$ cat config.mk
export PLATFORM = ihp-sg13g2
export DESIGN_NAME = gf251_mac_acc_32
export DESIGN_NICKNAME = d
export VERILOG_FILES = /design/src/rtl/gf251_pkg.sv /design/src/rtl/gf251_add_lane.sv /design/src/rtl/gf251_mac_acc_32.sv
export SDC_FILE = /design/constraint.sdc
export NUM_CORES = 1
export LEC_CHECK = 0
export ABC_AREA = 1
export BUFFER_PORTS_ARGS = -buffer_cell sg13g2_buf_1
export CELL_PAD_IN_SITES_DETAIL_PLACEMENT = 1
export CELL_PAD_IN_SITES_GLOBAL_PLACEMENT = 2
export CORE_MARGIN = 20
export CORE_UTILIZATION = 39
export CTS_CLUSTER_DIAMETER = 60
export DETAILED_ROUTE_END_ITERATION = 8
export MAX_ROUTING_LAYER = Metal4
export PLACE_DENSITY = 0.92
export SYNTH_ARGS = -nofsm -noshare
export SYNTH_HDL_FRONTEND = slang
export SYNTH_SLANG_ARGS = --single-unit
$ cat constraint.sdc
create_clock -name i_clk -period 3.2 [get_ports i_clk]
set_input_delay 0.16 -clock i_clk [delete_from_list [all_inputs] [get_ports i_clk]]
set_output_delay 0.16 -clock i_clk [all_outputs]
set_load 0.02 [all_outputs]
$ cat src/rtl/gf251_pkg.sv
// Shared GF(251) constants, FSM state type and canonicalising helper for the
// packed 4-lane multiply-accumulate slice.
package gf251_pkg;

  localparam int unsigned GF251_Q      = 251;
  localparam int unsigned GF251_LANE_W = 8;
  localparam int unsigned GF251_LANES  = 4;

  typedef enum logic {
    ST_IDLE = 1'b0,
    ST_ACC  = 1'b1
  } gf251_state_e;

  // Folds the non-canonical byte values 251..255 back into 0..4.
  function automatic logic [GF251_LANE_W-1:0] gf251_canon(input logic [GF251_LANE_W-1:0] b);
    if (b >= GF251_LANE_W'(GF251_Q))
      return b - GF251_LANE_W'(GF251_Q);
    else
      return b;
  endfunction

endpackage

$ cat src/rtl/gf251_add_lane.sv
// One GF(251) lane: pre-reduce the incoming byte, then add modulo 251.
// acc_i must already be canonical (0..250); sum_o is always canonical.
module gf251_add_lane
  import gf251_pkg::*;
(
  input  logic [GF251_LANE_W-1:0] acc_i,
  input  logic [GF251_LANE_W-1:0] d_i,
  output logic [GF251_LANE_W-1:0] sum_o
);

  logic [GF251_LANE_W:0] s;

  always_comb begin
    s = {1'b0, acc_i} + {1'b0, gf251_canon(d_i)};
    if (s >= (GF251_LANE_W + 1)'(GF251_Q))
      sum_o = GF251_LANE_W'(s - (GF251_LANE_W + 1)'(GF251_Q));
    else
      sum_o = s[GF251_LANE_W-1:0];
  end

endmodule

$ cat src/rtl/gf251_mac_acc_32.sv
// Four-lane GF(251) accumulator: sums N_TERMS packed product beats per lane.
// Optional horizontal lane sum on o_hsum when GF251_MAC_HSUM_EN is defined.
module gf251_mac_acc_32
  import gf251_pkg::*;
#(
  parameter int unsigned N_TERMS = 16,
  parameter int unsigned LANES   = 4,
  parameter int unsigned CNT_W   = $clog2(N_TERMS + 1)
) (
  input  logic        i_clk,
  input  logic        i_rst,
  input  logic        i_start,
  input  logic        i_valid,
  input  logic [31:0] i_data,
  output logic [31:0] o_acc,
  output logic        o_done,
  output logic        o_busy,
  output logic        o_drop,
  output logic [7:0]  o_hsum
);

  gf251_state_e state_q, state_d;
  logic [CNT_W-1:0] cnt_q, cnt_d, cnt_base, cnt_inc;
  logic [31:0]      sum_q, sum_d, acc_q, acc_d, base, add_out;
  logic             done_q, done_d, drop_q, drop_d;
  logic             accept, last;

  // A start in the same cycle as a beat clears the lanes before that beat is added.
  for (genvar k = 0; k < LANES; k++) begin : g_lane
    gf251_add_lane u_add (
      .acc_i (base[GF251_LANE_W*k +: GF251_LANE_W]),
      .d_i   (i_data[GF251_LANE_W*k +: GF251_LANE_W]),
      .sum_o (add_out[GF251_LANE_W*k +: GF251_LANE_W])
    );
  end

  always_comb begin
    accept   = i_valid && ((state_q == ST_ACC) || i_start);
    base     = i_start ? '0 : sum_q;
    cnt_base = i_start ? '0 : cnt_q;
    cnt_inc  = cnt_base + CNT_W'(1);
    last     = (cnt_inc == CNT_W'(N_TERMS));

    state_d  = state_q;
    cnt_d    = cnt_q;
    sum_d    = sum_q;
    acc_d    = acc_q;
    done_d   = 1'b0;
    drop_d   = i_valid && (state_q == ST_IDLE) && !i_start;

    if (accept) begin
      if (last) begin
        acc_d   = add_out;
        done_d  = 1'b1;
        state_d = ST_IDLE;
        cnt_d   = '0;
        sum_d   = '0;
      end else begin
        sum_d   = add_out;
        cnt_d   = cnt_inc;
        state_d = ST_ACC;
      end
    end else if (i_start) begin
      sum_d   = '0;
      cnt_d   = '0;
      state_d = ST_ACC;
    end
  end

  always_ff @(posedge i_clk) begin
    if (i_rst) begin
      state_q <= ST_IDLE;
      cnt_q   <= '0;
      sum_q   <= '0;
      acc_q   <= '0;
      done_q  <= 1'b0;
      drop_q  <= 1'b0;
    end else begin
      state_q <= state_d;
      cnt_q   <= cnt_d;
      sum_q   <= sum_d;
      acc_q   <= acc_d;
      done_q  <= done_d;
      drop_q  <= drop_d;
    end
  end

  assign o_acc  = acc_q;
  assign o_done = done_q;
  assign o_drop = drop_q;
  assign o_busy = (state_q == ST_ACC);

`ifdef GF251_MAC_HSUM_EN
  logic [7:0] h01, h23, hall, hsum_q;

  gf251_add_lane u_h01 (.acc_i(add_out[7:0]),   .d_i(add_out[15:8]),  .sum_o(h01));
  gf251_add_lane u_h23 (.acc_i(add_out[23:16]), .d_i(add_out[31:24]), .sum_o(h23));
  gf251_add_lane u_hall(.acc_i(h01),            .d_i(h23),            .sum_o(hall));

  always_ff @(posedge i_clk) begin
    if (i_rst)
      hsum_q <= '0;
    else if (done_d)
      hsum_q <= hall;
  end

  assign o_hsum = hsum_q;
`else
  assign o_hsum = 8'h00;
`endif

endmodule
==> impl_metrics.prom, run 1 <==
# TYPE chip_impl_metric gauge
chip_impl_metric{name="worst_ir_drop_vdd",unit="mV"} 10.2
chip_impl_metric{name="die_w",unit="um"} 196
chip_impl_metric{name="remaining_drc_errors",unit=""} 0
chip_impl_info{name="yosys_most_used_dff",value="sg13g2_dfrbpq_1"} 1
chip_impl_info{name="path_cells",value="buf_1, buf_1, inv_2, buf_1, nand2_1, inv_1, nand3_1, nand2_2, nand2_1, nand2b_1, nand2_1, nand2_1, nor2b_2, nor2b_2, nor2b_2, nor2b_2, nand2_2, nand2_2, nand2_1, xor2_1, nand2_1, a21oi_1"} 1
chip_impl_metric{name="first_global_vias",unit=""} 5469
chip_impl_metric{name="yosysWarningCount",unit=""} 1
chip_impl_metric{name="maxClockFrequency",unit="MHz"} 430
chip_impl_metric{name="antenna_cells",unit=""} 0
chip_impl_metric{name="cts_hold_buffers",unit=""} 0
chip_impl_metric{name="max_cap_viol_count",unit=""} 0
chip_impl_metric{name="syn-mean-instance-area",unit="sq um"} 12.6
chip_impl_metric{name="fillCellCount",unit=""} 1779
chip_impl_metric{name="slew_viol_final",unit=""} 0
chip_impl_info{name="cts_root_buffer",value="sg13g2_buf_8"} 1
chip_impl_metric{name="yosys.cell_types.count",unit=""} 28
chip_impl_metric{name="total_global_routing_overflow",unit=""} 0
chip_impl_metric{name="p_leak",unit="nW"} 707
chip_impl_metric{name="track_usage",unit=""} 0.105
chip_impl_metric{name="tns",unit="ns"} 0
chip_impl_info{name="synthDominantAreaCellType",value="sg13g2_dfrbpq_1"} 1
chip_impl_metric{name="post_layout_min_period",unit="ns"} 2.32
chip_impl_metric{name="yosys_top_cell_area_share",unit=""} 0.373
chip_impl_metric{name="critPathMaxStageDelay",unit="ns"} 0.18
chip_impl_metric{name="ant_nets",unit=""} 0
chip_impl_metric{name="tapCellCount",unit=""} 0
chip_impl_metric{name="fin_nets",unit=""} 957
chip_impl_metric{name="cts.repair.resized",unit=""} 0
chip_impl_metric{name="detail_route.wirelength",unit="um"} 21200
chip_impl_metric{name="cts_buffer_depth",unit=""} 2
chip_impl_metric{name="synth-seq-cells",unit=""} 72
chip_impl_metric{name="drive_above_1_share",unit=""} 0.100
chip_impl_metric{name="die_height",unit="um"} 196
chip_impl_metric{name="route.detailed.vias_per_inst",unit=""} 5.43
chip_impl_metric{name="worst-endpoint-arrival",unit="ns"} 2.49
chip_impl_metric{name="cellInternalPower",unit="W"} 0.00211
chip_impl_metric{name="p_sw_frac",unit=""} 0.194
chip_impl_metric{name="synth_sequential_area_ratio",unit=""} 0.373
chip_impl_metric{name="timing.final.hold_violations",unit=""} 0
chip_impl_metric{name="drt_iter0_drc",unit=""} 172
chip_impl_metric{name="syn_area",unit="sq um"} 9450
chip_impl_metric{name="grt_pass1_wl",unit="um"} 34300
chip_impl_metric{name="wl_per_cell",unit="um"} 22.9
chip_impl_metric{name="clk-insertion-delay-late",unit="ns"} 0.30
chip_impl_metric{name="dr.pass1.iters",unit=""} 4
chip_impl_metric{name="pwr_density_cell",unit="nW/um^2"} 231
chip_impl_metric{name="crit_fanout",unit=""} 8
chip_impl_info{name="worstSetupPathType",value="in -> reg"} 1
chip_impl_info{name="critPathTopFamily",value="simple AND/OR/NAND/NOR gates"} 1
chip_impl_metric{name="fin_total_pwr",unit="W"} 0.00262
chip_impl_metric{name="depth_of_the_cts_h_tree",unit=""} 4
chip_impl_metric{name="io_buffers",unit=""} 70
chip_impl_metric{name="total_switching_power",unit="W"} 0.000507
chip_impl_metric{name="worst_slew_margin_rel",unit=""} 0.873
chip_impl_metric{name="cts_sinks",unit=""} 72
chip_impl_metric{name="seqPwrFrac",unit=""} 0.480
chip_impl_metric{name="path_buf_inv",unit=""} 5
chip_impl_info{name="crit_path_start_kind",value="primary input"} 1
chip_impl_metric{name="row_count",unit=""} 40
chip_impl_metric{name="critical_path_required",unit="ns"} 3.37
chip_impl_metric{name="number_of_max_fanout_violations_in_the_final_report",unit=""} 1
chip_impl_info{name="critical_path.slowest_cell",value="sg13g2_buf_1"} 1
chip_impl_metric{name="initial_core_utilization",unit=""} 0.403
chip_impl_info{name="critical_path.most_common_cell",value="sg13g2_nand2_1"} 1
chip_impl_metric{name="core_region_area",unit="sq um"} 23400
chip_impl_metric{name="vias",unit=""} 5030
chip_impl_metric{name="clk_pwr_share",unit=""} 0.410
chip_impl_metric{name="postSynthCellCount",unit=""} 749
chip_impl_metric{name="report.final.setup_viol",unit=""} 0
chip_impl_metric{name="io_pins",unit=""} 79
chip_impl_info{name="status",value="finished, violations left"} 1
chip_impl_metric{name="fp.dieArea",unit="sq um"} 38300
chip_impl_info{name="grt_setup_unrepaired",value="no"} 1
chip_impl_metric{name="place_congestion",unit=""} 0.675
chip_impl_metric{name="area_growth_syn_to_layout",unit="%"} 20.0
chip_impl_metric{name="total_clock_buffers_created_by_cts",unit=""} 17
chip_impl_info{name="hold_class",value="in -> reg"} 1
chip_impl_metric{name="finalClockSkew",unit="ns"} 0.0118
chip_impl_info{name="violations",value="fanout limit"} 1
chip_impl_info{name="most_frequent_cell_after_synthesis",value="sg13g2_nand2_1"} 1
chip_impl_metric{name="worst_slew_pin_slew",unit="ns"} 0.318
chip_impl_metric{name="final.period_utilization",unit=""} 0.726
chip_impl_metric{name="dpl.hpwl",unit="um"} 17700
chip_impl_metric{name="grt_start_max_net_pins",unit=""} 17
chip_impl_info{name="synth_cell_count_leaders",value="sg13g2_nand2_1 (183), sg13g2_a21oi_1 (75), sg13g2_dfrbpq_1 (72), sg13g2_nand3_1 (69), sg13g2_inv_1 (54)"} 1
chip_impl_info{name="end_kind",value="register"} 1
chip_impl_metric{name="antenna_found_initial",unit=""} 0
chip_impl_info{name="cts_tree",value="done"} 1
chip_impl_metric{name="worst_setup_hold_path_clk_slew",unit="ns"} 0.03
chip_impl_info{name="synth.top_cells.by_area",value="sg13g2_dfrbpq_1 (37%), sg13g2_nand2_1 (14%), sg13g2_a21oi_1 (7.2%), sg13g2_nand3_1 (6.6%), sg13g2_nand2_2 (5.3%)"} 1
chip_impl_metric{name="share_comb_of_total_power",unit=""} 0.109
chip_impl_metric{name="setup_repair_bufs_after_cts",unit=""} 0
==> metrics by stage <==
stage | area, sq um | instances | util | hold WS [ns] | worst slack (ns)
final | 11300 | 927 | 0.484 | 0.0708 | 0.876
after detailed placement | 10500 | 902 | 0.450 | 0.275 | 0.643
after global routing | 11300 | 927 | 0.484 | 0.0679 | 0.648
after floorplan | 10000 | 827 | - | 0.257 | 1.24
after global placement | 10500 | 902 | 0.450 | 0.274 | 0.788
after CTS | 11300 | 927 | 0.484 | 0.0506 | 0.924
==> per-layer routing <==
layer | share of wire | routed length, um | vias up | global-route usage
Metal4 | 0.013 | 274 | 0 | 0
Metal2 | 0.58 | 12300 | 2248 | 0.202
Metal3 | 0.41 | 8650 | 55 | 0.111
Metal5 | 0 | 0 | - | -
Metal1 | - | - | 2727 | -
==> power by group through the flow <==
stage / clock network [W] / registers (W) / logic [W]
after floorplan: 0 / 0.00127 / 0.000213
after global placement: 0 / 0.00127 / 0.000273
after detailed placement: 0 / 0.00127 / 0.000283
after CTS: 0.00109 / 0.00126 / 0.000286
after global routing: 0.00113 / 0.00126 / 0.000323
final: 0.00107 / 0.00126 / 0.000286
==> registers in the layout, summed over array words and instances (netlist names) <==
| signal | cells |
|---|---|
| o_acc | 32 |
| sum_q | 32 |
| cnt_q | 5 |
| o_busy | 1 |
| o_done | 1 |
| o_drop | 1 |
==> layout make-up <==
cell class                 count  area (sq um)  area share
clock inverter                 8          43.5     0.00384
multi-input combinational    587          5350       0.472
tie                           80           581      0.0512
sequential                    72          3530       0.311
clock buffer                  17           749      0.0661
timing repair buffer         108           784      0.0691
inverter                      55           301      0.0266
==> logic make-up (layout without fill, tap and decap cells) <==
kind of cell / count (synthesis) / after routing / synth area share
simple gates: 429 / 429 / 0.391
compound gates: 120 / 120 / 0.117
buf+inv: 88 / 188 / 0.0586
flops: 72 / 72 / 0.373
xor+xnor: 38 / 38 / 0.0584
other cells: 2 / 80 / 0.00154
==> path summary, 6_finish.rpt <==
check	startpoint	to	slack, ns	cells after the start
max reg2reg	sum_q[24]	sum_q[26]	0.99	17
max	i_start	sum_q[3]	0.88	22
min reg2reg	cnt_q[4]	cnt_q[4]	0.28	1
min	i_valid	o_drop	0.07	3
==> cell usage in the layout, fill, tap and decap left out <==
cell	synthesis	routed
sg13g2_buf_16	0	16
sg13g2_and2_1	3	3
sg13g2_nor4_1	1	1
sg13g2_nor3_1	12	12
sg13g2_buf_1	29	108
sg13g2_nand3b_1	4	4
sg13g2_nand2_2	46	46
sg13g2_nand2_1	183	183
sg13g2_nand2b_1	14	14
sg13g2_nor2_2	4	4
sg13g2_xor2_1	19	19
sg13g2_inv_2	1	1
sg13g2_inv_1	54	62
sg13g2_a21oi_2	2	2
sg13g2_nand2b_2	5	5
sg13g2_nand3_1	69	69
sg13g2_nor2b_1	32	32
sg13g2_tielo	1	8
sg13g2_dfrbpq_1	72	72
sg13g2_a21oi_1	75	75
sg13g2_o21ai_1	41	41
sg13g2_nor2_1	37	37
sg13g2_a21o_1	2	2
sg13g2_xnor2_1	19	19
sg13g2_nor2b_2	18	18
sg13g2_tiehi	1	72
sg13g2_buf_8	0	1
sg13g2_nand4_1	1	1
==> worst min-delay path, delay by kind of cell <==
family                 cells  cell delay (ns)
buffers and inverters      2             0.12
and+or+nand+nor            1             0.05
(Power assumes the default switching activity.)
==> inputs of run 2 (changes only) <==
CORE_UTILIZATION = 33   (was 39)
PLACE_DENSITY = 0.83   (was 0.92)
clock period = 2.1 ns   (was 3.2 ns; I/O delays follow)
==> impl_metrics.prom, run 2 (synthesis results as in run 1) <==
# TYPE chip_impl_metric gauge
chip_impl_info{name="layout_common_cells",value="sg13g2_buf_1 (182), sg13g2_nand2_1 (181), sg13g2_a21oi_1 (75)"} 1
chip_impl_info{name="top_layer",value="Metal4"} 1
chip_impl_info{name="worstSetupPathType",value="in -> reg"} 1
chip_impl_metric{name="finalClockSkew",unit="ns"} 0.00472
chip_impl_metric{name="core_region_area",unit="sq um"} 28100
chip_impl_info{name="violations",value="fanout limit"} 1
chip_impl_metric{name="fin_nets",unit=""} 1046
chip_impl_metric{name="drive_above_1_share",unit=""} 0.115
chip_impl_metric{name="worst-endpoint-arrival",unit="ns"} 2.08
chip_impl_metric{name="initial_core_utilization",unit=""} 0.336
chip_impl_metric{name="post_layout_min_period",unit="ns"} 1.91
chip_impl_info{name="status",value="finished, violations left"} 1
chip_impl_metric{name="worst_setup_hold_path_clk_slew",unit="ns"} 0.03
chip_impl_metric{name="worst_slew_margin_rel",unit=""} 0.887
chip_impl_metric{name="depth_of_the_cts_h_tree",unit=""} 4
chip_impl_info{name="critical_path.most_common_cell",value="sg13g2_nand2_1"} 1
chip_impl_metric{name="seqPwrFrac",unit=""} 0.472
chip_impl_metric{name="io_pins",unit=""} 79
chip_impl_metric{name="cts_hold_buffers",unit=""} 0
chip_impl_metric{name="vias",unit=""} 5266
chip_impl_metric{name="antenna_cells",unit=""} 0
chip_impl_metric{name="fillCellCount",unit=""} 2160
chip_impl_metric{name="worst_slew_pin_slew",unit="ns"} 0.285
chip_impl_info{name="crit_path_start_kind",value="primary input"} 1
chip_impl_metric{name="final.setup.worst_slack",unit="ns"} 0.190
chip_impl_metric{name="maxClockFrequency",unit="MHz"} 523
chip_impl_metric{name="wirelength_metal2",unit="um"} 12500
chip_impl_info{name="end_kind",value="register"} 1
chip_impl_metric{name="detail_route.wirelength",unit="um"} 21900
chip_impl_metric{name="cts_buffer_depth",unit=""} 2
chip_impl_metric{name="critical_path_required",unit="ns"} 2.27
chip_impl_metric{name="max_cap_viol_count",unit=""} 0
chip_impl_info{name="cts_tree",value="done"} 1
chip_impl_metric{name="cellInternalPower",unit="W"} 0.00325
chip_impl_metric{name="fp.dieArea",unit="sq um"} 43800
chip_impl_metric{name="dpl.hpwl",unit="um"} 17800
chip_impl_info{name="critical_path.slowest_cell",value="sg13g2_nand3_1"} 1
chip_impl_metric{name="slew_viol_final",unit=""} 0
chip_impl_metric{name="clk_pwr_share",unit=""} 0.409
chip_impl_info{name="cts_root_buffer",value="sg13g2_buf_8"} 1
chip_impl_metric{name="grt_pass1_wl",unit="um"} 34900
chip_impl_metric{name="crit_fanout",unit=""} 5
chip_impl_metric{name="final.period_utilization",unit=""} 0.910
chip_impl_metric{name="track_usage",unit=""} 0.0941
chip_impl_metric{name="final_cells",unit=""} 1016
chip_impl_metric{name="io_buffers",unit=""} 70
chip_impl_metric{name="total_global_routing_overflow",unit=""} 0
chip_impl_metric{name="ant_nets",unit=""} 0
chip_impl_metric{name="antenna_found_initial",unit=""} 0
chip_impl_metric{name="p_leak",unit="nW"} 949
chip_impl_metric{name="report.final.setup_viol",unit=""} 0
chip_impl_metric{name="row_count",unit=""} 44
chip_impl_metric{name="wl_per_cell",unit="um"} 21.6
chip_impl_metric{name="die_height",unit="um"} 209
chip_impl_metric{name="remaining_drc_errors",unit=""} 0
chip_impl_metric{name="tapCellCount",unit=""} 0
chip_impl_info{name="final_common_cell",value="sg13g2_buf_1"} 1
chip_impl_metric{name="wl_metal3",unit="um"} 9310
chip_impl_metric{name="critPathMaxStageDelay",unit="ns"} 0.17
chip_impl_metric{name="area_growth_syn_to_layout",unit="%"} 27.8
chip_impl_metric{name="number_of_max_fanout_violations_in_the_final_report",unit=""} 1
chip_impl_metric{name="dp.cells",unit=""} 975
chip_impl_metric{name="worst_ir_drop_vdd",unit="mV"} 11.0
chip_impl_metric{name="wl_metal4",unit="um"} 129
chip_impl_metric{name="clk-insertion-delay-late",unit="ns"} 0.30
chip_impl_metric{name="placement.setup.worst_slack",unit="ns"} -0.0900
chip_impl_info{name="hold_class",value="in -> reg"} 1
chip_impl_metric{name="share_comb_of_total_power",unit=""} 0.118
chip_impl_metric{name="drt_iter0_drc",unit=""} 140
chip_impl_metric{name="pwr_density_cell",unit="nW/um^2"} 336
chip_impl_metric{name="dr.pass1.iters",unit=""} 4
chip_impl_metric{name="place_congestion",unit=""} 0.649
chip_impl_metric{name="total_clock_buffers_created_by_cts",unit=""} 17
chip_impl_metric{name="grt_start_max_net_pins",unit=""} 17
chip_impl_metric{name="total_switching_power",unit="W"} 0.000805
chip_impl_metric{name="die_w",unit="um"} 209
chip_impl_metric{name="timing.final.hold_violations",unit=""} 0
chip_impl_info{name="path_cells",value="buf_1, nand2_1, nand2_1, nand3_1, nand2_1, nand3_1, nand3_1, buf_1, nand2_1, nand2_1, nor2b_2, nor2b_2, nor2b_2, nor2b_2, nand2_2, nand2_2, buf_2, nand2_1, xnor2_1, nand2_1, a21oi_1"} 1
chip_impl_metric{name="p_sw_frac",unit=""} 0.199
chip_impl_metric{name="cts_sinks",unit=""} 72
chip_impl_metric{name="route.detailed.vias_per_inst",unit=""} 5.18
chip_impl_metric{name="first_global_vias",unit=""} 5632
==> run 2: changes by cell type in the layout (fill, tap and decap cells not counted) <==
cell and change:
sg13g2_nand2_2 +2, sg13g2_nand2_1 -2, sg13g2_buf_1 +74, sg13g2_buf_8 +2
sg13g2_nor2b_1 -7, sg13g2_nor2b_2 +7, sg13g2_buf_2 +13
==> run 2: final cells by class <==
cell class | count | area, sq um | share of cell area
Multi-Input combinational cell | 587 | 5390 | 0.446
Sequential cell | 72 | 3530 | 0.292
Timing Repair Buffer | 197 | 1490 | 0.123
Clock buffer | 17 | 749 | 0.0621
Tie cell | 80 | 581 | 0.0481
Inverter | 55 | 301 | 0.0249
Clock inverter | 8 | 43.5 | 0.00361
==> run 2: path summary, 6_finish.rpt <==
path | start | endpoint | slack (ns) | cells past startpoint
min | i_rst | sum_q[0] | 0.02 | 2
max | i_data[0] | sum_q[2] | 0.19 | 21
max reg2reg | sum_q[8] | sum_q[11] | 0.20 | 18
min reg2reg | cnt_q[4] | cnt_q[4] | 0.28 | 1
==> run 2: through the flow <==
| stage | util | setup TNS, ns | hold WS (ns) | cell area (sq um) | power (W) |
|---|---|---|---|---|---|
| 3_5_place_dp | 0.396 | -1.88 | 0.275 | 11100 | 0.00240 |
| 2_1_floorplan | - | 0 | 0.229 | 10000 | 0.00225 |
| 4_1_cts | 0.424 | 0 | 0.00830 | 11900 | 0.00407 |
| 5_1_grt | 0.430 | -0.275 | 0.0210 | 12100 | 0.00421 |
| 6_report | 0.430 | 0 | 0.0230 | 12100 | 0.00405 |
| 3_3_place_gp | 0.396 | -0.313 | 0.270 | 11100 | 0.00239 |
==> run 2: per-layer routing <==
metal | vias up | GRT usage
Metal1 | 2912 | -
Metal2 | 2332 | 0.175
Metal3 | 22 | 0.104
Metal4 | 0 | 0
Metal5 | - | -
==> run 2: worst max-delay path: cells and delay by family <==
family | cells | cell delay, ns
AO/OA/AOI/OAI | 1 | 0.06
XOR/XNOR | 1 | 0.13
buffers and inverters | 3 | 0.26
AND/OR/NAND/NOR | 16 | 1.52
==> run 2: what timing repair did <==
item / in CTS / in global routing
setup buffers: 0 / 16
resized for setup: 0 / 10
setup endpoints to repair: 0 / 31
==> run 2: power by group through the flow <==
stage	clock network (W)	logic, W	registers, W
finish	0.00166	0.000479	0.00191
global route	0.00175	0.000542	0.00192
CTS	0.00169	0.000471	0.00191
detailed placement	0	0.000466	0.00193
global placement	0	0.000458	0.00193
floorplan	0	0.000325	0.00193
